[src/rtl/data_memory_if.sv]
// Bus between the load/store stage and the data RAM.
// There is no valid/ready handshake: write_enable qualifies a store on
// the next rising clock edge. read_data always returns the word selected
// by address, with no read strobe.
interface data_memory_if #(
  parameter int DATA_WIDTH = 32
);
  logic                  write_enable;
  logic [31:0]           address;
  logic [DATA_WIDTH-1:0] write_data;
  logic [DATA_WIDTH-1:0] read_data;

  // Load/store stage side
  modport master (
    output write_enable,
    output address,
    output write_data,
    input  read_data
  );

  // RAM side
  modport slave (
    input  write_enable,
    input  address,
    input  write_data,
    output read_data
  );
endinterface

[src/rtl/data_memory.sv]
// Word-organized data RAM held in flip-flops so an asynchronous
// active-low reset can clear every word.
// Writes happen on the rising edge. Reads are combinational.
// Only the low ADDR_BITS bits of the address select a word, so higher
// addresses alias onto the same words.
module data_memory #(
  parameter int DATA_WIDTH = 32,
  parameter int ADDR_BITS  = 6
) (
  input  logic          clk,
  input  logic          rst_n,
  data_memory_if.slave  bus
);
  localparam int DEPTH = 2 ** ADDR_BITS;

  logic [DATA_WIDTH-1:0] mem [DEPTH];
  logic [ADDR_BITS-1:0]  index;

  assign index = bus.address[ADDR_BITS-1:0];

  // Clear all words on reset. Otherwise store the selected word when
  // write_enable is high.
  always_ff @(posedge clk or negedge rst_n) begin
    if (!rst_n) begin
      for (int i = 0; i < DEPTH; i++) begin
        mem[i] <= '0;
      end
    end else if (bus.write_enable) begin
      mem[index] <= bus.write_data;
    end
  end

  // Combinational read. There is no bypass, so a same-address write
  // becomes visible only after the edge.
  assign bus.read_data = mem[index];
endmodule

[src/flat_wrapper.sv]
// flat-port wrapper written by rule: the top's interface ports become plain ports
module data_memory_flat 
#(
  parameter int DATA_WIDTH = 32,
  parameter int ADDR_BITS  = 6
)
  (clk, rst_n, bus_write_enable, bus_address, bus_write_data, bus_read_data);
  data_memory_if #(.DATA_WIDTH(DATA_WIDTH)) bus_i ();
  input  logic clk;
  input  logic rst_n;
  input wire logic [$bits(bus_i.write_enable)-1:0] bus_write_enable;
  input wire logic [$bits(bus_i.address)-1:0] bus_address;
  input wire logic [$bits(bus_i.write_data)-1:0] bus_write_data;
  output wire logic [$bits(bus_i.read_data)-1:0] bus_read_data;
  assign bus_i.write_enable = bus_write_enable;
  assign bus_i.address = bus_address;
  assign bus_i.write_data = bus_write_data;
  assign bus_read_data = bus_i.read_data;
  data_memory #(.DATA_WIDTH(DATA_WIDTH), .ADDR_BITS(ADDR_BITS)) u_core (.clk(clk), .rst_n(rst_n), .bus(bus_i));
endmodule
[config.mk]
export PLATFORM = ihp-sg13g2
export DESIGN_NAME = data_memory_flat
export DESIGN_NICKNAME = d
export VERILOG_FILES = /design/src/rtl/data_memory_if.sv /design/src/rtl/data_memory.sv /design/src/flat_wrapper.sv
export SDC_FILE = /design/constraint.sdc
export NUM_CORES = 2
export LEC_CHECK = 0
export BUFFER_PORTS_ARGS = -buffer_cell sg13g2_buf_2
export CAP_MARGIN = 20
export CORE_ASPECT_RATIO = 1.25
export CORE_MARGIN = 22
export CORE_UTILIZATION = 63
export CTS_BUF_LIST = sg13g2_buf_2 sg13g2_buf_4 sg13g2_buf_8
export CTS_CLUSTER_SIZE = 5
export DETAILED_ROUTE_END_ITERATION = 8
export PLACE_DENSITY_LB_ADDON = 0.3
export SLEW_MARGIN = 15
export SYNTH_ARGS = -nofsm -noshare
export SYNTH_HDL_FRONTEND = slang
export SYNTH_SLANG_ARGS = --single-unit
[constraint.sdc]
create_clock -name clk -period 1.8 [get_ports clk]
set_input_delay 0.36 -clock clk [delete_from_list [all_inputs] [get_ports clk]]
set_output_delay 0.36 -clock clk [all_outputs]
set_load 0.01 [all_outputs]
[Yosys cells after proc, flatten, opt, wreduce, memory -nomap -nowiden]
Cells that the tools add are included.
Storage, ports and cells
  register bits after elaboration: 2048
  output and inout bits: 32
  word-level logic and storage cells: 74
Cells by class
  reductions and logical operators: 1
  multiplexer cells: 6
  magnitude comparators: 2
  bitwise logic cells: 1
Operators with widths (count)
  2048-bit bitwise mux: 1
  32-bit binary-select mux with 6-bit select: 1
  32-bit demux with 6-bit select: 1
  32-bit 2-to-1 mux: 3
  7-bit greater-or-equal comparator, second input constant: 1
  7-bit by 1-bit < comparator with 1-bit output, second input constant: 1
  6-bit inverter with 7-bit output: 1
  1-bit logical AND: 1

[Depth between registers and ports, before layout]
  depth in word-level cells: 6
  gate-level depth with buffers: 11
  mapped depth without buffers: 6

[Least setup slack after synthesis]
OpenSTA, ideal clock, no wires.
  path type: input port to output port
  from: in bus_address[0]
  to: out bus_read_data[16]
  data arrival time: 1.392 ns
  setup slack: 0.048 ns
  data required time: 1.440 ns
  cell stages on the path: 9
  cell sequence: buf_16 -> buf_16 -> buf_16 -> buf_8 -> buf_4 -> mux4_1 -> mux2_1 -> a22oi_1 -> nand4_1
On the way
  longest elaborated chain between the ends: 4
RTL lines
  from (decl): RTL line flat_wrapper.sv:12  | input wire logic [$bits(bus_i.address)-1:0] bus_address;
  6-bit inverter with 7-bit output (not written as such): RTL line data_memory.sv:35  | assign bus.read_data = mem[index];
  32-bit binary-select mux with 6-bit select: RTL line data_memory.sv:35
  32-bit 2-to-1 mux (not written as such) (2 in series): RTL line data_memory.sv:35
  to (decl): RTL line flat_wrapper.sv:14  | output wire logic [$bits(bus_i.read_data)-1:0] bus_read_data;
Every way passes these cells. The select of a mux whose other input is x is not followed.

[Worst setup path after layout]
  from: in bus_address[1]
  to: out bus_read_data[11]
The elaborated chain is that of the path after synthesis.

==> metrics.md <==
| Metric | Value |
|---|---|
| Vias per std cell | just over 8 |
| Max-fanout violation count | 1 |
| Top FF cell, synth | dfrbpq_1 |
| Clock tree sinks | around 2000 |
| H-tree levels | 6 |
| Final Setup Violations | 32 |
| Layout cell share with drive strength beyond 1 | approximately a fifth |
| Avg Synthesized Cell Area | between 20 and 30 um2 |
| Syn_nets | between 6000 and 7000 |
| Maximum vdd ir drop | around 0.010 V |
| Final Cycle Share | 135.4% |
| Placed Area | between 150000 and 200000 um2 |
| Relative slew slack | between 80% and 90% |
| Post-route minimum period | 2.438 ns |
| # Taps | 0 |
| Max Root-Sink Buffers | 4 |
| DP Cell Count | 8215 |
| Pin count of the biggest net entering global routing | 17 |
| Core footprint | approximately 280000 um2 |
| Leakage | ~6500 nW |
| Starting Density | 63.48% |
| DRT antenna net count | 0 |
| RSZ-0062 raised after global routing | true |
| Critical setup path kind | input port to output pin |
| Die height | approximately 640 um |
| Clock Latency Late Sink | approximately 0.53 ns |
| Final wirelength | approximately 470000 um |
| Unique masters post-synth | 34 |
| Max-cap violations | 0 |
| Global-route wire length before repair | 646400 um |
| Setup WS pre-CTS | -0.9150 ns |
| Regs by FF count | u_core.mem: 2048 flops |
| Final worst slack | -0.6381 ns |
| Clock Skew | 0 ns |
| Vias in the first global route | 70470 |
| CP max FO | 7 |
| Mapped Cells | 6908 |
| Crit start category | input port |
| Max FFs per register | 2048 |
| Fin. max-slew vios | 0 |
| Iteration-0 DRC Markers | approximately 6900 |
| Outcome | finished with violations |
| WP data arrival | around 2.1 ns |
| Hold Fails Final Rpt | 0 |
| Synthesized flop and latch total | a little over 2000 |
| Largest Register | u_core.mem |
| F_max | 410.2 MHz |
| GP Congestion | approximately 0.54 |
| Port Buffers | just over 70 |
| Clock-pin slew on the worst setup and hold paths | ~0.03 ns |
| # diodes | 0 |
| YS warnings | 1 |
| Via count | 71590 |
| Synthesized area | 177500 um2 |
| Design Area, Final | 210600 um2 |
| Violated checks | max-fanout violations, negative setup slack |
| Detailed placer's ending HPWL | 345000 um |
| # nets final | about 8900 |
| Full die area | between 300000 and 400000 um2 |
| CTS tree | built |
| Synth-to-Final Area Change | 18.65% |
| HP Class | input port to flop |
| Register area share after synthesis | a little under three fifths |
| Num ports | 99 |
| CTS root buffer | buf_8 |
| DRC Markers | 0 |
| Total CTS buffers | roughly 490 |
| Placement row count | roughly 160 |
| 1st-pass router iterations | 5 |
| Worst endpoint required time | around 1.4 ns |
| Routed wire per std cell | 52.61 um |
| Overall power | 117.6 mW |
| Worst slew pin tran | ~0.38 ns |
| PwrDens | between 500 and 600 nW/um2 |
| Initial antenna violation count | 2 |
| Hold WS | roughly 0.12 ns |
| Total grt overflow | 0 |
| CP endpoint kind | output pin |
| GRT Total Usage | 17.48% |
| Die W | 518.8 um |
| Post-layout instance count excluding filler cells | between 8000 and 9000 |
==> worst max-delay path, cell delays in order <==
cell and delay [ns]:
buf_16 0.06, buf_8 0.10, buf_8 0.11, buf_2 0.12
mux4_1 0.24, mux2_1 0.12, a22oi_1 0.09, o21ai_1 0.08
a221oi_1 0.14, nand4_1 0.38, buf_4 0.18, buf_8 0.08
==> what timing repair did <==
action                     4_1_cts  5_1_grt
hold buffers                     8       10
gates cloned                     0        0
setup endpoints to repair       32       32
setup buffers                   52       66
hold endpoints to repair        18       22
resized for setup              256      134
pin swaps                      175      136
==> routing by layer <==
| metal | GRT usage [%] | wire length [um] |
|---|---|---|
| Metal5 | 0.1561 | 2308 |
| Metal2 | 42.35 | 222000 |
| Metal4 | 2.129 | 42710 |
| Metal3 | 26.99 | 199000 |
==> kinds of logic (layout without fill, tap and decap cells) <==
group | Yosys count | after routing | synth area share [%]
mux | 2537 | 2537 | 27.62
flops | 2048 | 2048 | 56.52
compound gates | 983 | 983 | 6.107
buf+inv | 864 | 2814 | 7.439
simple gates | 476 | 476 | 2.315
==> area by class of cell <==
type / count / area [um2]
clock buffer: 529 / 12480
clock inverter: 1 / 7.258
fill: 9584 / 69020
inverter: 18 / 110.7
multi-input combinational: 3996 / 64150
sequential: 2048 / 100300
timing repair buffer: 2266 / 33530
==> cells in the final DEF, fill, tap and decap left out, types with 2 or more instances in the layout <==
master / Yosys / routed
inv_2: 1 / 2
buf_1: 259 / 1047
nand2_2: 1 / 6
mux4_1: 150 / 150
nor2b_2: 2 / 7
and4_1: 3 / 2
a21oi_1: 165 / 150
dfrbpq_2: 0 / 10
and2_2: 0 / 4
nor3_1: 14 / 13
a221oi_1: 211 / 211
inv_4: 0 / 2
and3_1: 3 / 3
a21o_1: 36 / 36
mux2_2: 0 / 6
nand2b_1: 64 / 64
nor2b_1: 10 / 5
a21oi_2: 0 / 15
nand3b_1: 7 / 7
nand4_1: 19 / 19
nand3_1: 41 / 41
and2_1: 39 / 35
nor2_2: 3 / 8
nor3_2: 1 / 2
buf_2: 85 / 371
or2_1: 15 / 15
buf_4: 184 / 202
dlygate4sd3_1: 0 / 18
a22oi_1: 362 / 362
buf_8: 305 / 949
mux2_1: 2387 / 2381
or4_1: 17 / 17
buf_16: 13 / 208
inv_1: 17 / 15
nand2_1: 80 / 75
nor2_1: 155 / 150
dfrbpq_1: 2048 / 2038
o21ai_1: 209 / 209
==> path summary, 6_finish.rpt <==
kind | from | endpoint | slack [ns] | cells past startpoint
worst max-delay path | bus_address[1] | bus_read_data[11] | -0.64 | 12
worst min-delay path | bus_write_data[31] | u_core.mem[1951] | 0.12 | 2
worst max register to register | u_core.mem[1047] | u_core.mem[1047] | 1.30 | 1
worst min register to register | u_core.mem[237] | u_core.mem[237] | 0.31 | 1
max in group asynchronous | rst_n | u_core.mem[1949] | 0.83 | 5
min in group asynchronous | rst_n | u_core.mem[1632] | 0.28 | 2
==> through the flow <==
| stage | setup TNS (ns) | util, % |
|---|---|---|
| 2_1_floorplan | 0 | - |
| 3_3_place_gp | -535.15 | 69.25 |
| 3_5_place_dp | -589.27 | 69.26 |
| 4_1_cts | -16.36 | 74.70 |
| 5_1_grt | -19.40 | 75.32 |
| 6_report | -15.85 | 75.32 |
==> cell usage after synthesis (13+ instances only) <==
cell | instances | area (um2)
a21o_1 | 36 | 457.2
a21oi_1 | 165 | 1497
a221oi_1 | 211 | 3063
a22oi_1 | 362 | 3927
and2_1 | 39 | 353.8
buf_1 | 259 | 1880
buf_16 | 13 | 589.7
buf_2 | 85 | 771.1
buf_4 | 184 | 2671
buf_8 | 305 | 7194
dfrbpq_1 | 2048 | 100300
inv_1 | 17 | 92.53
mux2_1 | 2387 | 43310
mux4_1 | 150 | 5715
nand2_1 | 80 | 580.6
nand2b_1 | 64 | 580.6
nand3_1 | 41 | 372.0
nand4_1 | 19 | 206.8
nor2_1 | 155 | 1125
nor3_1 | 14 | 127.0
o21ai_1 | 209 | 1896
or2_1 | 15 | 136.1
or4_1 | 17 | 246.8
==> where the power goes <==
group          total (mW)  switching [mW]  internal (mW)
Sequential           71.8            2.26           69.6
Combinational        10.8            4.72           6.12
Clock                34.9            13.4           21.5
Total                 118            20.4           97.2
(Power assumes the default switching activity.)
